File: src/rtl/rvc_pkg.sv
// Shared constants for the RVC fetch aligner: compressed quadrant/funct3 codes,
// RV32I opcodes and the aligner FSM state encoding.
package rvc_pkg;

  localparam logic [1:0] Q0 = 2'b00;
  localparam logic [1:0] Q1 = 2'b01;
  localparam logic [1:0] Q2 = 2'b10;

  localparam logic [2:0] F3_ADDI4SPN = 3'b000;
  localparam logic [2:0] F3_LW       = 3'b010;
  localparam logic [2:0] F3_SW       = 3'b110;
  localparam logic [2:0] F3_ADDI     = 3'b000;
  localparam logic [2:0] F3_JAL      = 3'b001;
  localparam logic [2:0] F3_LI       = 3'b010;
  localparam logic [2:0] F3_LUI      = 3'b011;
  localparam logic [2:0] F3_ALU      = 3'b100;
  localparam logic [2:0] F3_J        = 3'b101;
  localparam logic [2:0] F3_BEQZ     = 3'b110;
  localparam logic [2:0] F3_BNEZ     = 3'b111;
  localparam logic [2:0] F3_SLLI     = 3'b000;
  localparam logic [2:0] F3_LWSP     = 3'b010;
  localparam logic [2:0] F3_JR       = 3'b100;
  localparam logic [2:0] F3_SWSP     = 3'b110;

  localparam logic [6:0] OP_LOAD   = 7'h03;
  localparam logic [6:0] OP_IMM    = 7'h13;
  localparam logic [6:0] OP_STORE  = 7'h23;
  localparam logic [6:0] OP_REG    = 7'h33;
  localparam logic [6:0] OP_LUI    = 7'h37;
  localparam logic [6:0] OP_BRANCH = 7'h63;
  localparam logic [6:0] OP_JALR   = 7'h67;
  localparam logic [6:0] OP_JAL    = 7'h6f;
  localparam logic [31:0] INSTR_EBREAK = 32'h0010_0073;

  typedef enum logic {
    ST_ALIGNED = 1'b0,
    ST_CARRY   = 1'b1
  } fsm_state_e;

endpackage

File: src/rtl/rvc_expand.sv
// Combinational RV32C -> RV32I expander; illegal encodings expand to all-zero.
// The illegal flag port exists only when RVC_ILLEGAL_EN is defined.
module rvc_expand
  import rvc_pkg::*;
(
  input  logic [15:0] hw,
  output logic [31:0] instr_x
`ifdef RVC_ILLEGAL_EN
  ,
  output logic        illegal
`endif
);

  logic [4:0]  rd_s, rs2_s, rdp_s, rs1p_s;
  logic [11:0] imm6_s, a4spn_s, lsw_imm_s, lwsp_imm_s, swsp_imm_s, a16_imm_s;
  logic [20:0] j_imm_s;
  logic [12:0] b_imm_s;
  logic [31:0] exp_s;
  logic        ill_s;

  assign rd_s       = hw[11:7];
  assign rs2_s      = hw[6:2];
  assign rdp_s      = {2'b01, hw[4:2]};
  assign rs1p_s     = {2'b01, hw[9:7]};
  assign imm6_s     = {{7{hw[12]}}, hw[6:2]};
  assign a4spn_s    = {2'b00, hw[10:7], hw[12:11], hw[5], hw[6], 2'b00};
  assign lsw_imm_s  = {5'b00000, hw[5], hw[12:10], hw[6], 2'b00};
  assign lwsp_imm_s = {4'b0000, hw[3:2], hw[12], hw[6:4], 2'b00};
  assign swsp_imm_s = {4'b0000, hw[8:7], hw[12:9], 2'b00};
  assign a16_imm_s  = {{3{hw[12]}}, hw[4:3], hw[5], hw[2], hw[6], 4'b0000};
  assign j_imm_s    = {{10{hw[12]}}, hw[8], hw[10:9], hw[6], hw[7], hw[2], hw[11], hw[5:3], 1'b0};
  assign b_imm_s    = {{5{hw[12]}}, hw[6:5], hw[2], hw[11:10], hw[4:3], 1'b0};

  // Decode quadrant/funct3 into the equivalent 32-bit encoding.
  always_comb begin
    exp_s = 32'h0000_0000;
    ill_s = 1'b0;
    case (hw[1:0])
      Q0: begin
        case (hw[15:13])
          F3_ADDI4SPN: begin
            exp_s = {a4spn_s, 5'd2, 3'b000, rdp_s, OP_IMM};
            ill_s = (hw[12:5] == 8'h00);
          end
          F3_LW:   exp_s = {lsw_imm_s, rs1p_s, 3'b010, rdp_s, OP_LOAD};
          F3_SW:   exp_s = {lsw_imm_s[11:5], rdp_s, rs1p_s, 3'b010, lsw_imm_s[4:0], OP_STORE};
          default: ill_s = 1'b1;
        endcase
      end
      Q1: begin
        case (hw[15:13])
          F3_ADDI: exp_s = {imm6_s, rd_s, 3'b000, rd_s, OP_IMM};
          F3_JAL:  exp_s = {j_imm_s[20], j_imm_s[10:1], j_imm_s[11], j_imm_s[19:12], 5'd1, OP_JAL};
          F3_LI:   exp_s = {imm6_s, 5'd0, 3'b000, rd_s, OP_IMM};
          F3_LUI: begin
            if (rd_s == 5'd2) begin
              exp_s = {a16_imm_s, 5'd2, 3'b000, 5'd2, OP_IMM};
              ill_s = ({hw[12], hw[6:2]} == 6'd0);
            end else begin
              exp_s = {{15{hw[12]}}, hw[6:2], rd_s, OP_LUI};
            end
          end
          F3_ALU: begin
            case (hw[11:10])
              2'b00:   exp_s = {7'b0000000, hw[6:2], rs1p_s, 3'b101, rs1p_s, OP_IMM};
              2'b01:   exp_s = {7'b0100000, hw[6:2], rs1p_s, 3'b101, rs1p_s, OP_IMM};
              2'b10:   exp_s = {imm6_s, rs1p_s, 3'b111, rs1p_s, OP_IMM};
              default: begin
                case ({hw[12], hw[6:5]})
                  3'b000:  exp_s = {7'b0100000, rdp_s, rs1p_s, 3'b000, rs1p_s, OP_REG};
                  3'b001:  exp_s = {7'b0000000, rdp_s, rs1p_s, 3'b100, rs1p_s, OP_REG};
                  3'b010:  exp_s = {7'b0000000, rdp_s, rs1p_s, 3'b110, rs1p_s, OP_REG};
                  3'b011:  exp_s = {7'b0000000, rdp_s, rs1p_s, 3'b111, rs1p_s, OP_REG};
                  default: ill_s = 1'b1;
                endcase
              end
            endcase
          end
          F3_J:    exp_s = {j_imm_s[20], j_imm_s[10:1], j_imm_s[11], j_imm_s[19:12], 5'd0, OP_JAL};
          F3_BEQZ: exp_s = {b_imm_s[12], b_imm_s[10:5], 5'd0, rs1p_s, 3'b000, b_imm_s[4:1], b_imm_s[11], OP_BRANCH};
          F3_BNEZ: exp_s = {b_imm_s[12], b_imm_s[10:5], 5'd0, rs1p_s, 3'b001, b_imm_s[4:1], b_imm_s[11], OP_BRANCH};
          default: ill_s = 1'b1;
        endcase
      end
      Q2: begin
        case (hw[15:13])
          F3_SLLI: exp_s = {7'b0000000, hw[6:2], rd_s, 3'b001, rd_s, OP_IMM};
          F3_LWSP: begin
            exp_s = {lwsp_imm_s, 5'd2, 3'b010, rd_s, OP_LOAD};
            ill_s = (rd_s == 5'd0);
          end
          F3_JR: begin
            if (!hw[12]) begin
              exp_s = (rs2_s == 5'd0) ? {12'h000, rd_s, 3'b000, 5'd0, OP_JALR}
                                      : {7'b0000000, rs2_s, 5'd0, 3'b000, rd_s, OP_REG};
            end else if (rs2_s != 5'd0) begin
              exp_s = {7'b0000000, rs2_s, rd_s, 3'b000, rd_s, OP_REG};
            end else begin
              exp_s = (rd_s == 5'd0) ? INSTR_EBREAK : {12'h000, rd_s, 3'b000, 5'd1, OP_JALR};
            end
          end
          F3_SWSP: exp_s = {swsp_imm_s[11:5], rs2_s, 5'd2, 3'b010, swsp_imm_s[4:0], OP_STORE};
          default: ill_s = 1'b1;
        endcase
      end
      default: ill_s = 1'b1;
    endcase
  end

  assign instr_x = ill_s ? 32'h0000_0000 : exp_s;
`ifdef RVC_ILLEGAL_EN
  assign illegal = ill_s;
`endif

endmodule

File: src/rtl/rvc_fetch_aligner.sv
// Fetch-word queue + ALIGNED/CARRY realignment FSM with a registered instruction output.
// Optional RVC_ILLEGAL_EN adds the instr_illegal output.
module rvc_fetch_aligner
  import rvc_pkg::*;
#(
  parameter int          DEPTH    = 2,
  parameter logic [31:0] RESET_PC = 32'h0000_0000
) (
  input  logic        clk,
  input  logic        rst,
  input  logic        fetch_valid,
  output logic        fetch_ready,
  input  logic [31:0] fetch_data,
  input  logic [31:0] fetch_pc,
  input  logic        flush,
  output logic        instr_valid,
  input  logic        instr_ready,
  output logic [31:0] instr_data,
  output logic [31:0] instr_pc,
  output logic        instr_is_compressed
`ifdef RVC_ILLEGAL_EN
  ,
  output logic        instr_illegal
`endif
);

  localparam int          AW       = $clog2(DEPTH);
  localparam logic [AW:0] FULL_CNT = (AW+1)'(DEPTH);

  logic [31:0] q_data_r [DEPTH];
  logic [31:0] q_pc_r   [DEPTH];
  logic [AW-1:0] wr_ptr_r, rd_ptr_r;
  logic [AW:0]   count_r;
  fsm_state_e    state_r, state_s;
  logic [15:0]   carry_r;
  logic [31:0]   carry_pc_r;
  logic          hw_sel_r, hw_sel_s, first_r;
  logic          out_valid_r, out_comp_r;
  logic [31:0]   out_data_r, out_pc_r;

  logic        push_s, pop_s, head_valid_s, load_ok_s, carry_ld_s;
  logic        emit_s, emit_comp_s;
  logic [31:0] emit_data_s, emit_pc_s, head_data_s, head_pc_s, exp_data_s;
  logic [15:0] half_s;

  assign fetch_ready  = (count_r < FULL_CNT);
  assign push_s       = fetch_valid && fetch_ready && !flush;
  assign head_valid_s = (count_r != '0);
  assign head_data_s  = q_data_r[rd_ptr_r];
  assign head_pc_s    = q_pc_r[rd_ptr_r];
  assign half_s       = hw_sel_r ? head_data_s[31:16] : head_data_s[15:0];
  assign load_ok_s    = !out_valid_r || instr_ready;

`ifdef RVC_ILLEGAL_EN
  logic exp_ill_s, out_ill_r;
  rvc_expand u_expand (.hw(half_s), .instr_x(exp_data_s), .illegal(exp_ill_s));
`else
  rvc_expand u_expand (.hw(half_s), .instr_x(exp_data_s));
`endif

  // Choose the next instruction from the head halfword or the carried upper halfword.
  always_comb begin
    emit_s      = 1'b0;
    emit_data_s = 32'h0000_0000;
    emit_pc_s   = 32'h0000_0000;
    emit_comp_s = 1'b0;
    pop_s       = 1'b0;
    carry_ld_s  = 1'b0;
    hw_sel_s    = hw_sel_r;
    state_s     = state_r;
    case (state_r)
      ST_ALIGNED: begin
        if (!head_valid_s) begin
          emit_s = 1'b0;
        end else if (half_s[1:0] != 2'b11) begin
          emit_s      = load_ok_s;
          emit_data_s = exp_data_s;
          emit_pc_s   = {head_pc_s[31:2], head_pc_s[1] | hw_sel_r, head_pc_s[0]};
          emit_comp_s = 1'b1;
          pop_s       = load_ok_s && hw_sel_r;
          hw_sel_s    = load_ok_s ? !hw_sel_r : hw_sel_r;
        end else if (!hw_sel_r) begin
          emit_s      = load_ok_s;
          emit_data_s = head_data_s;
          emit_pc_s   = head_pc_s;
          pop_s       = load_ok_s;
        end else begin
          // Upper halfword opens a 32-bit instruction: park it and free the word.
          carry_ld_s = 1'b1;
          pop_s      = 1'b1;
          hw_sel_s   = 1'b0;
          state_s    = ST_CARRY;
        end
      end
      ST_CARRY: begin
        if (head_valid_s && load_ok_s) begin
          emit_s      = 1'b1;
          emit_data_s = {head_data_s[15:0], carry_r};
          emit_pc_s   = carry_pc_r;
          hw_sel_s    = 1'b1;
          state_s     = ST_ALIGNED;
        end else begin
          emit_s = 1'b0;
        end
      end
      default: state_s = ST_ALIGNED;
    endcase
  end

  // Queue storage; contents are only meaningful below count_r.
  always_ff @(posedge clk) begin
    if (push_s) begin
      q_data_r[wr_ptr_r] <= fetch_data;
      q_pc_r[wr_ptr_r]   <= fetch_pc;
    end
  end

  // Queue pointers, FSM, halfword select and carry register.
  always_ff @(posedge clk or posedge rst) begin
    if (rst) begin
      wr_ptr_r   <= '0;
      rd_ptr_r   <= '0;
      count_r    <= '0;
      state_r    <= ST_ALIGNED;
      hw_sel_r   <= 1'b0;
      first_r    <= 1'b1;
      carry_r    <= 16'h0000;
      carry_pc_r <= 32'h0000_0000;
    end else if (flush) begin
      wr_ptr_r   <= '0;
      rd_ptr_r   <= '0;
      count_r    <= '0;
      state_r    <= ST_ALIGNED;
      hw_sel_r   <= 1'b0;
      first_r    <= 1'b1;
      carry_r    <= 16'h0000;
      carry_pc_r <= 32'h0000_0000;
    end else begin
      if (push_s) wr_ptr_r <= wr_ptr_r + AW'(1);
      if (pop_s)  rd_ptr_r <= rd_ptr_r + AW'(1);
      case ({push_s, pop_s})
        2'b10:   count_r <= count_r + (AW+1)'(1);
        2'b01:   count_r <= count_r - (AW+1)'(1);
        default: count_r <= count_r;
      endcase
      state_r <= state_s;
      // The queue is empty while first_r is set, so the entry offset can seed hw_sel directly.
      if (push_s && first_r) begin
        hw_sel_r <= fetch_pc[1];
        first_r  <= 1'b0;
      end else begin
        hw_sel_r <= hw_sel_s;
      end
      if (carry_ld_s) begin
        carry_r    <= head_data_s[31:16];
        carry_pc_r <= {head_pc_s[31:2], 1'b1, head_pc_s[0]};
      end
    end
  end

  // Registered output stage; holds while the consumer stalls.
  always_ff @(posedge clk or posedge rst) begin
    if (rst) begin
      out_valid_r <= 1'b0;
      out_data_r  <= 32'h0000_0000;
      out_pc_r    <= RESET_PC;
      out_comp_r  <= 1'b0;
    end else if (flush) begin
      out_valid_r <= 1'b0;
    end else if (load_ok_s) begin
      out_valid_r <= emit_s;
      if (emit_s) begin
        out_data_r <= emit_data_s;
        out_pc_r   <= emit_pc_s;
        out_comp_r <= emit_comp_s;
      end
    end
  end

`ifdef RVC_ILLEGAL_EN
  // Illegal flag follows the compressed instruction loaded into the output stage.
  always_ff @(posedge clk or posedge rst) begin
    if (rst) begin
      out_ill_r <= 1'b0;
    end else if (flush) begin
      out_ill_r <= 1'b0;
    end else if (load_ok_s && emit_s) begin
      out_ill_r <= emit_comp_s && exp_ill_s;
    end
  end
  assign instr_illegal = out_ill_r;
`endif

  assign instr_valid         = out_valid_r;
  assign instr_data          = out_data_r;
  assign instr_pc            = out_pc_r;
  assign instr_is_compressed = out_comp_r;

endmodule

File: config.mk
export PLATFORM = ihp-sg13g2
export DESIGN_NAME = rvc_fetch_aligner
export DESIGN_NICKNAME = d
export VERILOG_FILES = /design/src/rtl/rvc_pkg.sv /design/src/rtl/rvc_expand.sv /design/src/rtl/rvc_fetch_aligner.sv
export SDC_FILE = /design/constraint.sdc
export NUM_CORES = 1
export LEC_CHECK = 0
export BUFFER_PORTS_ARGS = -buffer_cell sg13g2_buf_2
export CORE_MARGIN = 20
export CORE_UTILIZATION = 50
export CTS_BUF_LIST = sg13g2_buf_4
export DETAILED_ROUTE_END_ITERATION = 6
export HOLD_SLACK_MARGIN = 0.05
export MAX_ROUTING_LAYER = Metal4
export PLACE_DENSITY = 0.74
export SLEW_MARGIN = 20
export SYNTH_ARGS = -nofsm -noshare
export SYNTH_HDL_FRONTEND = slang
export SYNTH_SLANG_ARGS = --single-unit
File: constraint.sdc
create_clock -name clk -period 2.92 [get_ports clk]
set_input_delay 0.584 -clock clk [delete_from_list [all_inputs] [get_ports clk]]
set_output_delay 0.584 -clock clk [all_outputs]
set_load 0.02 [all_outputs]
After elaboration in Yosys (flattened, before gate mapping)
Memories as Yosys holds them, arrays and structs flattened.
Cells that the tools add are included.
{"block": "op_classes", "mux": 72, "bitwise_logic": 3, "magnitude_cmp": 1, "n_addsub": 4, "n_reduce_logical": 31, "n_eq_ne": 21}
{"cell": "$mux 32", "n": 13}
{"cell": "$pmux 32 s8", "n": 1}
{"cell": "$pmux 32 s3", "n": 2}
{"cell": "$pmux 32 s2", "n": 2}
{"cell": "$pmux 32 s4", "n": 1}
{"cell": "$pmux 31 s4", "n": 1}
{"cell": "$pmux 30 s3", "n": 1}
{"cell": "$mux 16", "n": 3}
{"cell": "$mux 1", "n": 36}
{"cell": "$mux 29", "n": 1}
{"cell": "$mux 25", "n": 1}
{"cell": "$mux 21", "n": 1}
{"cell": "$eq 3x2->1 const B", "n": 4}
{"cell": "$eq 3x3->1 const B", "n": 4}
{"cell": "$pmux 1 s2", "n": 6}
{"cell": "$reduce_bool 2->1", "n": 6}
{"cell": "$logic_not 5->1", "n": 2}
{"cell": "$logic_not 8->1", "n": 1}
{"cell": "$eq 2x1->1 const B", "n": 3}
{"cell": "$eq 2x2->1 const B", "n": 3}
{"cell": "$eq 3x1->1 const B", "n": 2}
{"cell": "$logic_not 3->1", "n": 2}
{"cell": "$logic_not 6->1", "n": 1}
{"cell": "$reduce_and 3->1", "n": 2}
{"cell": "other kinds (23)", "n": 33}
{"block": "totals", "memories": 2, "elab_cells": 146, "ram_bits": 128, "regBits": 121}
{"memory": "q_data_r", "words": 2, "width": 32, "rd": 1, "rd_clocked_by_memory_dff": 0, "wr": 1, "line": "rvc_fetch_aligner.sv:30", "source": "logic [31:0] q_data_r [DEPTH];"}
{"memory": "q_pc_r", "words": 2, "width": 32, "rd": 1, "rd_clocked_by_memory_dff": 0, "wr": 1, "line": "rvc_fetch_aligner.sv:31", "source": "logic [31:0] q_pc_r [DEPTH];"}

Longest topological paths before layout
Gate-level depths: netlist of the first run.
An unclocked memory read counts as a cell.
{"block": "logic_depth", "ltp_word": 12, "depth_mapped": 12, "ltp_nobuf": 7}

Modules after synthesis
From an unflattened synthesis of the first run, not the netlist that was laid out.
{"block": "unflattened", "cells_unflattened": 1311, "hier_area_um2": 23657.3}
{"module": "rvc_fetch_aligner", "seq_area_each_um2": 12198.2, "area_each_um2": 21003.2, "cells_per_inst": 1031, "n_inst": 1}
{"module": "rvc_expand", "seq_area_each_um2": 0.0, "area_each_um2": 2654.1, "cells_per_inst": 280, "n_inst": 1}

Least setup slack after synthesis of the first run
Ideal clock, no wire load.
{"block": "synth_path", "kind": "input -> register", "startpoint": "in fetch_valid", "endpoint": "mem q_data_r[1][17]", "cell_stages": 6, "slack_ps": 1225, "arrival_ps": 1573, "required_time_ps": 2798, "path_buffers": 3, "setup_ps": 122, "cell_sequence": "nand2_1 nor3_1 buf_1 buf_1 buf_1 mux2_1"}
{"block": "synth_between", "elab_chain_len": 4}
{"element": "start: declaration", "line": "rvc_fetch_aligner.sv:11", "source": "input logic fetch_valid,"}
{"element": "$logic_and 1x1->1 (2 in series)", "line": "rvc_fetch_aligner.sv:47", "source": "assign push_s = fetch_valid && fetch_ready && !flush;"}
{"element": "$mux 1", "line": "rvc_fetch_aligner.sv:112", "source": "if (push_s) begin"}
{"element": "$mux 1 (not written as such)", "line": "rvc_fetch_aligner.sv:113", "source": "q_data_r[wr_ptr_r] <= fetch_data;"}
{"element": "end: declaration", "line": "rvc_fetch_aligner.sv:30"}
Every way passes these cells.

Worst setup path after layout of the first run
{"block": "layout_path", "startpoint": "reg rd_ptr_r", "endpoint": "reg out_data_r[7], in the netlist instr_data[7]"}
{"block": "layout_between", "elab_chain_len": 12}
{"element": "start: declaration", "line": "rvc_fetch_aligner.sv:32", "source": "logic [AW-1:0] wr_ptr_r, rd_ptr_r;"}
{"element": "start signal: assignment", "line": "rvc_fetch_aligner.sv:140", "source": "if (pop_s) rd_ptr_r <= rd_ptr_r + AW'(1);"}
{"element": "$mem_v2 2x32 *"}
{"element": "parallel branches: the longest is 11 deep, another holds $pmux 32 s3"}
{"element": "end signal: assignment", "line": "rvc_fetch_aligner.sv:173", "source": "out_data_r <= emit_data_s;"}
{"element": "end: declaration", "line": "rvc_fetch_aligner.sv:39", "source": "logic [31:0] out_data_r, out_pc_r;"}
Mark *: on every way between the ends.
A chain may end at the register's enable or synchronous reset.

==> results of run 1 <==
kinds of logic after synthesis:
kind of cell / count (synthesis) / synth area share [%]
other: 1 / 0.0306
XOR/XNOR: 4 / 0.245
AND/OR/NAND/NOR: 408 / 14.3
buffers and inverters: 153 / 5.19
flip-flops: 249 / 51.5
multiplexers: 173 / 14.6
AO/OA/AOI/OAI: 331 / 14.1
synthesized netlist by cell type (all sizes together):
master,n,area [sq um]
o21ai,104,943
inv,35,192
nand4,2,21.8
dfrbpq,249,12200
nor4,5,65.3
nand2,87,631
nand2b,16,151
nand3b,5,63.5
or4,2,29.0
a221oi,38,552
buf,118,1040
a21oi,141,1290
nor2b,42,381
or3,5,63.5
a22oi,32,347
nor3,60,552
mux2,157,2850
nor2,141,1030
xnor2,4,58.1
and4,1,14.5
a21o,16,205
nand3,15,136
tiehi,1,7.26
and3,2,25.4
mux4,16,610
or2,9,81.6
and2,16,145
critical path, cell delays in order, from the launching register on:
cell and delay, ns:
dfrbpq_1 0.27, buf_1 0.25, buf_2 0.22, mux4_1 0.27
buf_1 0.15, buf_1 0.17, nand2b_2 0.19, nor3_1 0.23
and2_1 0.18, a221oi_1 0.09, a21o_1 0.14, a221oi_1 0.14
per-layer routing:
layer   share of wire (%)  vias up
Metal1                  -     5496
Metal2                 45     4897
Metal3                 49      500
Metal4                5.8        0
Metal5                  0        -
cell type report:
type | instances | area (sq um)
clock buffers | 57 | 827
inverters | 35 | 192
flip-flops and latches | 249 | 12200
fillers | 2450 | 19000
repair buffers | 296 | 2430
clock inverters | 27 | 171
multi-input cells | 916 | 10200
tie cells | 128 | 929
sequential cells by signal, indices dropped and copies added (netlist names):
name	cells
hw_sel_r	1
instr_is_compressed	1
q_pc_r	64
carry_pc_r	32
count_r	2
instr_data	32
wr_ptr_r	1
rd_ptr_r	1
instr_pc	32
first_r	1
carry_r	16
instr_valid	1
state_r	1
q_data_r	64
path summary, 6_finish.rpt:
| kind | depth (start not counted) | from | end |
|---|---|---|---|
| min in group asynchronous | 2 | rst | instr_data[11] |
| worst max register to register | 11 | rd_ptr_r | instr_data[7] |
| worst max-delay path | 11 | rd_ptr_r | instr_data[7] |
| max in group asynchronous | 5 | rst | wr_ptr_r |
| worst min register to register | 2 | instr_pc[22] | instr_pc[22] |
| worst min-delay path | 2 | instr_pc[22] | instr_pc[22] |
power by group through the flow:
stage / sequential, mW / combinational, mW / clock (mW)
after floorplan: 6.91 / 3.83 / 0
after global placement: 6.93 / 5.43 / 0
after detailed placement: 6.97 / 5.48 / 0
after CTS: 6.92 / 5.51 / 1.62
after global routing: 7.01 / 6.06 / 1.76
final: 6.90 / 5.68 / 1.62
through the flow:
step	worst slack (ns)	cells	hold WS, ns
5_1_grt	0.439	1708	0.307
2_1_floorplan	0.0560	1446	0.270
3_5_place_dp	0.574	1624	0.276
4_1_cts	0.583	1708	0.290
3_3_place_gp	0.694	1624	0.273
6_report	0.523	1708	0.284
==> key figures, run 1 <==
Run status
  – Status: finished, final reports clean

Pwr
  – Switch Pwr: 4.90 mW
  – Total Power: 14.2 mW
  – LEAKAGE: 1320 nW
  – Comb pwr share: 40.0%
  – Internal: 9.30 mW
  – Reg power frac: 48.6%
  – PD cells: 526 nW/um^2
  – Sw Ratio: 34.5%
  – Worst vdd ir: 12.0 mV
  – Clock Power Share: 11.4%

Synth
  – Mapped Cells: 1319
  – Avg Cell Area, Syn: 18.0 sq um
  – Synthesized cell area: 23700 sq um
  – Count of cell types in the netlist: 38
  – Ys Warns: 1
  – Register area share after synthesis: 51.5%
  – Synthesized flop and latch total: 249

Cells and area
  – Layout Nets: 1749
  – Finished layout cell area: 27000 sq um
  – # diodes: 0
  – Layout cell share with drive strength beyond 1: 12.9%
  – Area Growth Syn to Fin: 14.0%
  – Commonest non-fill, non-tap cell in the layout: dfrbpq_1
  – Most frequent cells in the layout: dfrbpq_1 (249), mux2_1 (157), buf_1 (151)
  – Final core area utilization: 58.6%

Clock tree
  – CTS H-tree lvls: 3
  – Post-CTS sizing: 0
  – Clock tree buffer depth: 3
  – CTS tree: built
  – CTS hold repair buffers: 0
  – Root buf cell: buf_4
  – Clk pin slew, worst setup/hold paths: 0.05 ns
  – CTS Sinks: 249
  – Worst-Skew Late Latency: 0.41 ns
  – Setup bufs post-CTS: 0
  – CTS Buf Count: 54

Detailed routing
  – Drt first pass iters: 5
  – Metal4 wire len: 3090 um
  – Via density: 6.38
  – Metal3 WL post-DR: 26300 um
  – DRC viols: 0
  – Final ANT Viol Nets: 0
  – Vias: 10900
  – 1st-iter DRT viols: 723
  – Routed wire per std cell: 31.2 um
  – Wire length on Metal2: 23900 um
  – Routed WL: 53400 um

Setup path
  – CP Max Fanout: 8
  – Kind of critical path: reg -> reg
  – Crit path DAT: 2.67 ns
  – CP startpoint kind: flip-flop
  – Worst path required time: 3.19 ns
  – R2r setup slk: 0.52 ns
  – Crit. End Element: flip-flop

Die
  – Initial core utilization: 51.5%
  – Cell Rows: 56
  – DIE AREA: 66400 sq um
  – Core region area: 46000 sq um
  – Boundary pin count: 136
  – Tapcells: 0
  – Die Wd: 258 um
  – Die H: 258 um

GRT
  – Global routing's busiest layer: Metal2
  – GR Overflow Total: 0
  – Largest net degree at the start of global routing: 9
  – Metal4 usage: 0.473%
  – Grt Metal3 use: 18.6%
  – GR Layer Usage Metal2: 23.0%
  – Total GRT Usage: 14.4%
  – First-pass GRT wire length: 80600 um
  – Vias in the first global route: 11500
  – Initial antenna violation count: 0

Timing
  – Max-fanout violation count: 0
  – Achievable Freq: 417 MHz
  – Slew Viols, Final: 0
  – Relative max-transition margin: 78.1%
  – Worst Tran Pin Value: 0.550 ns
  – Final hold vios: 0
  – Final min period: 2.40 ns
  – Total negative slack: 0 ns
  – Final setup vio count: 0
  – Worst Skew: 0.0435 ns
  – Final Cycle Share: 82.1%
  – RSZ-0062 raised after global routing: false

Place
  – GP Congestion: 0.790
  – Dpl cell area: 26000 sq um
  – Input/output buffers: 135
  – HPWL Detailed: 42600 um

Hold path
  – Hold/Removal Path Class: reg -> reg

Flow run
  – Max Cap Viol: 0
No activity file was read; power rests on OpenSTA's default activity.
==> inputs of run 2 (changes only) <==
ABC_AREA = 1   (was unset)
clock period = 2.1 ns   (was 2.92 ns; I/O delays follow)
==> run 2 against run 1 <==
  * Largest power group unchanged
  * Total power is 44% higher
  * Final cell count up 24%
  * Critical endpoint is now instr_data[23]
  * Area after synthesis fell by 0.84%
  * Critical path depth is 7 higher
==> key figures, run 2 <==
Run status
  – Status: finished, final reports clean

Detailed routing
  – Final ANT Viol Nets: 0 (unchanged)
  – Vias: 12200 (+12%)
  – Via density: 5.77 (-9.6%)
  – DRC viols: 0 (unchanged)
  – 1st-iter DRT viols: 800 (+11%)
  – Routed WL: 52000 um (-2.6%)
  – Routed wire per std cell: 24.6 um (-21%)
  – Drt first pass iters: 5 (unchanged)

Clock tree
  – CTS H-tree lvls: 3 (unchanged)
  – Worst-Skew Late Latency: 0.41 ns (about the same)
  – CTS Sinks: 249 (unchanged)
  – CTS Buf Count: 52 (-3.7%)
  – Root buf cell: buf_4
  – Clock tree buffer depth: 3 (unchanged)
  – Clk pin slew, worst setup/hold paths: 0.05 ns (about the same)
  – CTS tree: built

Cells and area
  – Regs by FF count: q_data_r (64), q_pc_r (64)
  – Layout cell share with drive strength beyond 1: 14.2% (+1.3 points)
  – Final core area utilization: 60.2% (+1.6 points)
  – Most frequent cells in the layout: nand2_1 (392), o21ai_1 (259), dfrbpq_1 (248)
  – Finished layout cell area: 27600 sq um (+2.2%)
  – Final std cells w/o fill: 2117 (+24%)
  – Area Growth Syn to Fin: 17.5%
  – # diodes: 0 (unchanged)
  – Commonest non-fill, non-tap cell in the layout: nand2_1
  – Layout Nets: 2154 (+23%)

GRT
  – First-pass GRT wire length: 80800 um (+0.29%)
  – Vias in the first global route: 12300 (+7.2%)
  – GR Overflow Total: 0 (unchanged)
  – Total GRT Usage: 14.3% (-0.14 points)
  – Initial antenna violation count: 0 (unchanged)
  – Largest net degree at the start of global routing: 9 (unchanged)

Timing
  – Max-fanout violation count: 0 (unchanged)
  – Final min period: 1.97 ns (-0.429 ns)
  – Relative max-transition margin: 81.2% (+3.2 points)
  – Final setup vio count: 0 (unchanged)
  – Slew Viols, Final: 0 (unchanged)
  – Achievable Freq: 508 MHz (+22%)
  – Final Cycle Share: 93.7% (+12 points)
  – Hold_ws: 0.211 ns (-0.0732 ns)
  – Worst Skew: 0.0402 ns (-0.00332 ns)
  – Final hold vios: 0 (unchanged)
  – Total negative slack: 0 ns (unchanged)
  – Worst Tran Pin Value: 0.470 ns (-0.0797 ns)
  – Setup slack after layout: 0.132 ns (-0.391 ns)

Synth
  – Synth cell count leaders: nand2_1 (396), o21ai_1 (259), dfrbpq_1 (249), inv_1 (178), nor2_1 (114)
  – Top_reg_cell synth: dfrbpq_1
  – Synthesized cell area: 23500 sq um (-0.84%)
  – Mapped Cells: 1618 (+23%)
  – Dominant cell by count in the synthesized netlist: nand2_1
  – Synthesized flop and latch total: 249 (unchanged)
  – Ys Warns: 1 (unchanged)
  – Post-synth top area cell: dfrbpq_1
  – Register area share after synthesis: 51.9% (+0.44 points)
  – Count of cell types in the netlist: 35 (-7.9%)
  – Area contributors post-synth: dfrbpq_1 (52%), nand2_1 (12%), o21ai_1 (10%), inv_1 (4.1%), a21oi_1 (4.1%)
  – Top-area cell type share of the netlist area: 51.9% (+0.44 points)
  – Avg Cell Area, Syn: 14.5 sq um (-19%)

Die
  – Initial core utilization: 51.2% (-0.20 points)
  – Boundary pin count: 136 (unchanged)
  – Die H: 257 um (-0.35%)
  – Cell Rows: 56 (unchanged)
  – DIE AREA: 65900 sq um (-0.71%)
  – Tapcells: 0 (unchanged)
  – Core region area: 45800 sq um (-0.44%)
  – Die Wd: 257 um (-0.35%)

Hold path
  – Hold/Removal Path Class: in -> reg

Setup path
  – CP delay by family, top: simple AND/OR/NAND/NOR gates
  – WP buf/inv: 4 (unchanged)
  – CP cell instances: buf_8 > buf_2 > nor2_1 > nor2_1 > nand2_1 > nand2_2 > inv_2 > nor2_1 > inv_1 > nor2_1 > o21ai_1 > o21ai_1 > nor2_1 > nand2_2 > nand2_2 > nand2_2 > nand2_2 > a21oi_2
  – Largest stage delay, worst path: 0.26 ns (about the same)
  – Slowest CP cell: dfrbpq_2
  – Kind of critical path: reg -> reg
  – CP startpoint kind: flip-flop
  – Crit path DAT: 2.22 ns (-0.45 ns)
  – Worst path required time: 2.36 ns (-0.83 ns)
  – CP Max Fanout: 8 (unchanged)
  – Crit. End Element: flip-flop

Pwr
  – Worst vdd ir: 33.7 mV (+180%)
  – Total Power: 20.5 mW (+44%)
  – PD cells: 742 nW/um^2 (+41%)
  – LEAKAGE: 1270 nW (-4.2%)

Flow run
  – Max Cap Viol: 0 (unchanged)

Place
  – GP Congestion: 0.740 (-6.3%)
  – DP Worst Slack: -0.0629 ns (-0.636 ns)
  – HPWL Detailed: 42000 um (-1.3%)
  – Placed cell count: 2010 (+24%)
  – Dpl cell area: 26400 sq um (+1.5%)
  – Input/output buffers: 135 (unchanged)
[run 2: cell count changes in the layout (fill, tap and decap cells not counted), sizes merged, moves of 26 or more]
cell	delta
nor2b	-38
a221oi	-37
nand2	+332
o21ai	+155
inv	+158
buf	+85
mux2	-156
a21oi	-32
nand2b	+29
nor3	-51
a22oi	+26
[run 2: layout make-up]
class / instances / area (sq um)
fillers: 2512 / 18200
flip-flops and latches: 249 / 12200
multi-input cells: 1082 / 9210
repair buffers: 381 / 3160
inverters: 191 / 1090
tie cells: 128 / 929
clock buffers: 57 / 827
clock inverters: 29 / 171
[run 2: worst paths after layout]
check                               from              to  slack, ns  depth (start not counted)
min reg2reg                q_pc_r[0][30]   q_pc_r[0][30]       0.29                          2
max reg2reg                     rd_ptr_r  instr_data[23]       0.13                         18
max in group asynchronous            rst      carry_r[6]       1.24                          5
min                          fetch_pc[2]    q_pc_r[1][2]       0.21                          3
max                             rd_ptr_r  instr_data[23]       0.13                         18
min in group asynchronous            rst    instr_pc[15]       0.30                          2
[run 2: metal layers]
metal	track usage, %	wire (um)
Metal5	-	0
Metal4	0.450	3440
Metal3	15.7	22000
Metal2	26.2	26500
[run 2: power by group]
group | total (mW) | internal [mW] | switching, mW
Clock | 2.23 | 1.04 | 1.18
Combinational | 8.12 | 2.83 | 5.29
Sequential | 10.1 | 9.34 | 0.782
Total | 20.5 | 13.2 | 7.25
[run 2: cells by family (layout without fill, tap and decap cells)]
kind of cell           after synthesis  in the layout  synth area share (%)
other                                1            128                0.0309
AND/OR/NAND/NOR                    645            645                  21.4
AO/OA/AOI/OAI                      434            434                  17.4
flip-flops                         249            249                  51.9
XOR/XNOR                             2              2                 0.124
buffers and inverters              286            658                  8.96
multiplexers                         1              1                0.0773
[run 2: what timing repair did]
item | in CTS | in global routing
hold buffers | 0 | 0
endpoints found under the setup margin | 5 | 60
pin swaps | 2 | 7
gates resized for setup | 0 | 9
setup buffers | 4 | 17
[run 2: worst reg2reg max path: cells and delay by family, from the launching register on]
| family | cells | stage delay (ns) |
|---|---|---|
| flip-flops | 1 | 0.26 |
| buffers and inverters | 4 | 0.42 |
| AND/OR/NAND/NOR | 11 | 0.95 |
| AO/OA/AOI/OAI | 3 | 0.23 |
==> inputs of run 3 (changes only) <==
ABC_AREA = 0   (was 1)
==> run 3 against run 2 <==
  * Sequential power decreased by 5%
  * Via count decreased by 7.8%
  * Clock power decreased by 2%
  * First-iteration DRC count decreased by 8.8%
  * Clock-buffer cell count unchanged
  * Global-route usage increased by 0.30 points
  * Die area increased by 0.71%
  * Sequential cell count unchanged
  * Final cell count decreased by 17%
  * Largest cell class unchanged
==> key figures, run 3 (synthesis results as in run 1) <==
Setup path
  – R2r setup slk: 0.07 ns (-0.07 ns)
  – CP startpoint kind: flip-flop
  – Reg-to-reg critical path startpoint: rd_ptr_r
  – R2R Path End: instr_data[19]
  – Worst path required time: 2.35 ns (about the same)
  – Kind of critical path: reg -> reg
  – Crit. End Element: flip-flop
  – CP Max Fanout: 8 (unchanged)
  – Crit path DAT: 2.29 ns (+0.07 ns)
  – FF-to-FF path depth: 9 (-9)

Timing
  – Worst Skew: 0.0371 ns (-0.00317 ns)
  – Relative max-transition margin: 83.7% (+2.5 points)
  – Final Cycle Share: 96.9% (+3.2 points)
  – Final setup vio count: 0 (unchanged)
  – Max-fanout violation count: 0 (unchanged)
  – Final hold vios: 0 (unchanged)
  – Slew Viols, Final: 0 (unchanged)
  – Worst Tran Pin Value: 0.408 ns (-0.0625 ns)
  – Achievable Freq: 492 MHz (-3.3%)
  – RSZ-0062 raised after global routing: false
  – Total negative slack: 0 ns (unchanged)
  – Final min period: 2.03 ns (+0.0664 ns)

Die
  – DIE AREA: 66400 sq um (+0.71%)
  – Initial core utilization: 51.5% (+0.20 points)
  – Die H: 258 um (+0.35%)
  – Tapcells: 0 (unchanged)
  – Boundary pin count: 136 (unchanged)
  – Die Wd: 258 um (+0.35%)
  – Core region area: 46000 sq um (+0.44%)
  – Cell Rows: 56 (unchanged)

Cells and area
  – Area Growth Syn to Fin: 15.5%
  – Layout cell share with drive strength beyond 1: 13.5% (-0.71 points)
  – Sequential Area: 12200 sq um (about the same)
  – # diodes: 0 (unchanged)
  – Final core area utilization: 59.4% (-0.77 points)
  – Layout fillers: 2415 (-3.9%)
  – Final std cells w/o fill: 1753 (-17%)
  – Multi-input gate area: 10300 sq um (+11%)
  – Commonest non-fill, non-tap cell in the layout: dfrbpq_1
  – Regs by FF count: q_data_r (64), q_pc_r (64)
  – Layout Nets: 1797 (-17%)
  – Most frequent cells in the layout: dfrbpq_1 (249), buf_1 (182), buf_2 (162)

Detailed routing
  – DRC viols: 0 (unchanged)
  – Via density: 6.42 (+11%)
  – Vias: 11300 (-7.8%)
  – Final ANT Viol Nets: 0 (unchanged)
  – Drt first pass iters: 4 (-1)
  – Routed wire per std cell: 30.8 um (+25%)
  – Routed WL: 54000 um (+3.9%)
  – 1st-iter DRT viols: 730 (-8.8%)

Place
  – GP Congestion: 0.756 (+2.1%)
  – HPWL Detailed: 43600 um (+3.6%)
  – Placed cell count: 1675 (-17%)
  – Input/output buffers: 135 (unchanged)

Pwr
  – LEAKAGE: 1300 nW (+3.0%)
  – PD cells: 728 nW/um^2 (-1.8%)
  – Worst vdd ir: 15.4 mV (-54%)

Clock tree
  – CTS Buf Count: 51 (-1.9%)
  – Worst-Skew Late Latency: 0.41 ns (about the same)
  – CTS H-tree lvls: 3 (unchanged)
  – Clk pin slew, worst setup/hold paths: 0.05 ns (about the same)
  – Clock tree buffer depth: 3 (unchanged)
  – CTS Sinks: 249 (unchanged)
  – Root buf cell: buf_4
  – CTS tree: built

GRT
  – Total GRT Usage: 14.6% (+0.30 points)
  – GR Overflow Total: 0 (unchanged)
  – First-pass GRT wire length: 81300 um (+0.62%)
  – Initial antenna violation count: 0 (unchanged)
  – Vias in the first global route: 11700 (-4.9%)
  – Largest net degree at the start of global routing: 9 (unchanged)

Hold path
  – Hold path startpoint: fetch_data[24]
  – Hold/Removal Path Class: in -> reg
  – Worst hold path cell count: 3 (unchanged)
  – Hold EP: q_data_r[1][24]

Flow run
  – Max Cap Viol: 0 (unchanged)

Run status
  – Status: finished, final reports clean
[run 3: critical path: stages (launching register included)]
cell	delay (ns)
dfrbpq_1	0.21
buf_2	0.17
mux4_1	0.35
nor4_1	0.36
a21oi_2	0.24
buf_1	0.14
or2_1	0.12
a22oi_1	0.11
a21o_1	0.13
nand3_1	0.06
[run 3: where the power goes]
part | switching, mW | internal, mW
clock | 1.16 | 1.03
sequential | 0.780 | 8.79
combinational | 4.91 | 3.26
total | 6.85 | 13.1
[run 3: how the worst max path moves through the flow]
stage / start / endpoint / cells past startpoint / slack [ns]
finish: rd_ptr_r / instr_data[19] / 9 / 0.07
floorplan: rst / carry_pc_r[0] / 1 / 0.41
global placement: instr_ready / instr_pc[20] / 9 / 0.15
detailed placement: instr_ready / instr_pc[23] / 9 / 0.13
CTS: rd_ptr_r / instr_pc[23] / 11 / 0.12
global route: rd_ptr_r / instr_pc[23] / 11 / 0.02
[run 3: through the flow]
stage | total power, mW | instance area (sq um) | hold WS (ns) | setup WS (ns)
after floorplan | 14.9 | 24600 | 0.270 | 0.411
after global placement | 17.4 | 26400 | 0.271 | 0.145
after detailed placement | 17.6 | 26400 | 0.276 | 0.134
after CTS | 19.7 | 27400 | 0.173 | 0.120
after global routing | 20.8 | 27400 | 0.155 | 0.0188
final | 19.9 | 27400 | 0.175 | 0.0657
[run 3: timing repair]
action                     in CTS  in global routing
setup endpoints to repair       0                  5
gates resized for setup         0                  3
setup buffers                   0                  0
hold buffers                    0                  0
[run 3: layout make-up]
type	instances	area share, %
multi-input combinational	916	37.5
sequential	249	44.6
inverter	35	0.710
timing repair buffer	347	10.4
tie	128	3.39
clock inverter	21	0.438
clock buffer	57	3.02
[run 3: metal layers]
| metal | wire length [um] | GRT usage (%) | up-vias | share of wire (%) |
|---|---|---|---|---|
| Metal3 | 26400 | 18.6 | 490 | 49 |
| Metal2 | 24700 | 23.5 | 5181 | 46 |
| Metal5 | 0 | - | - | 0 |
| Metal4 | 2920 | 0.460 | 0 | 5.4 |
| Metal1 | - | - | 5585 | - |
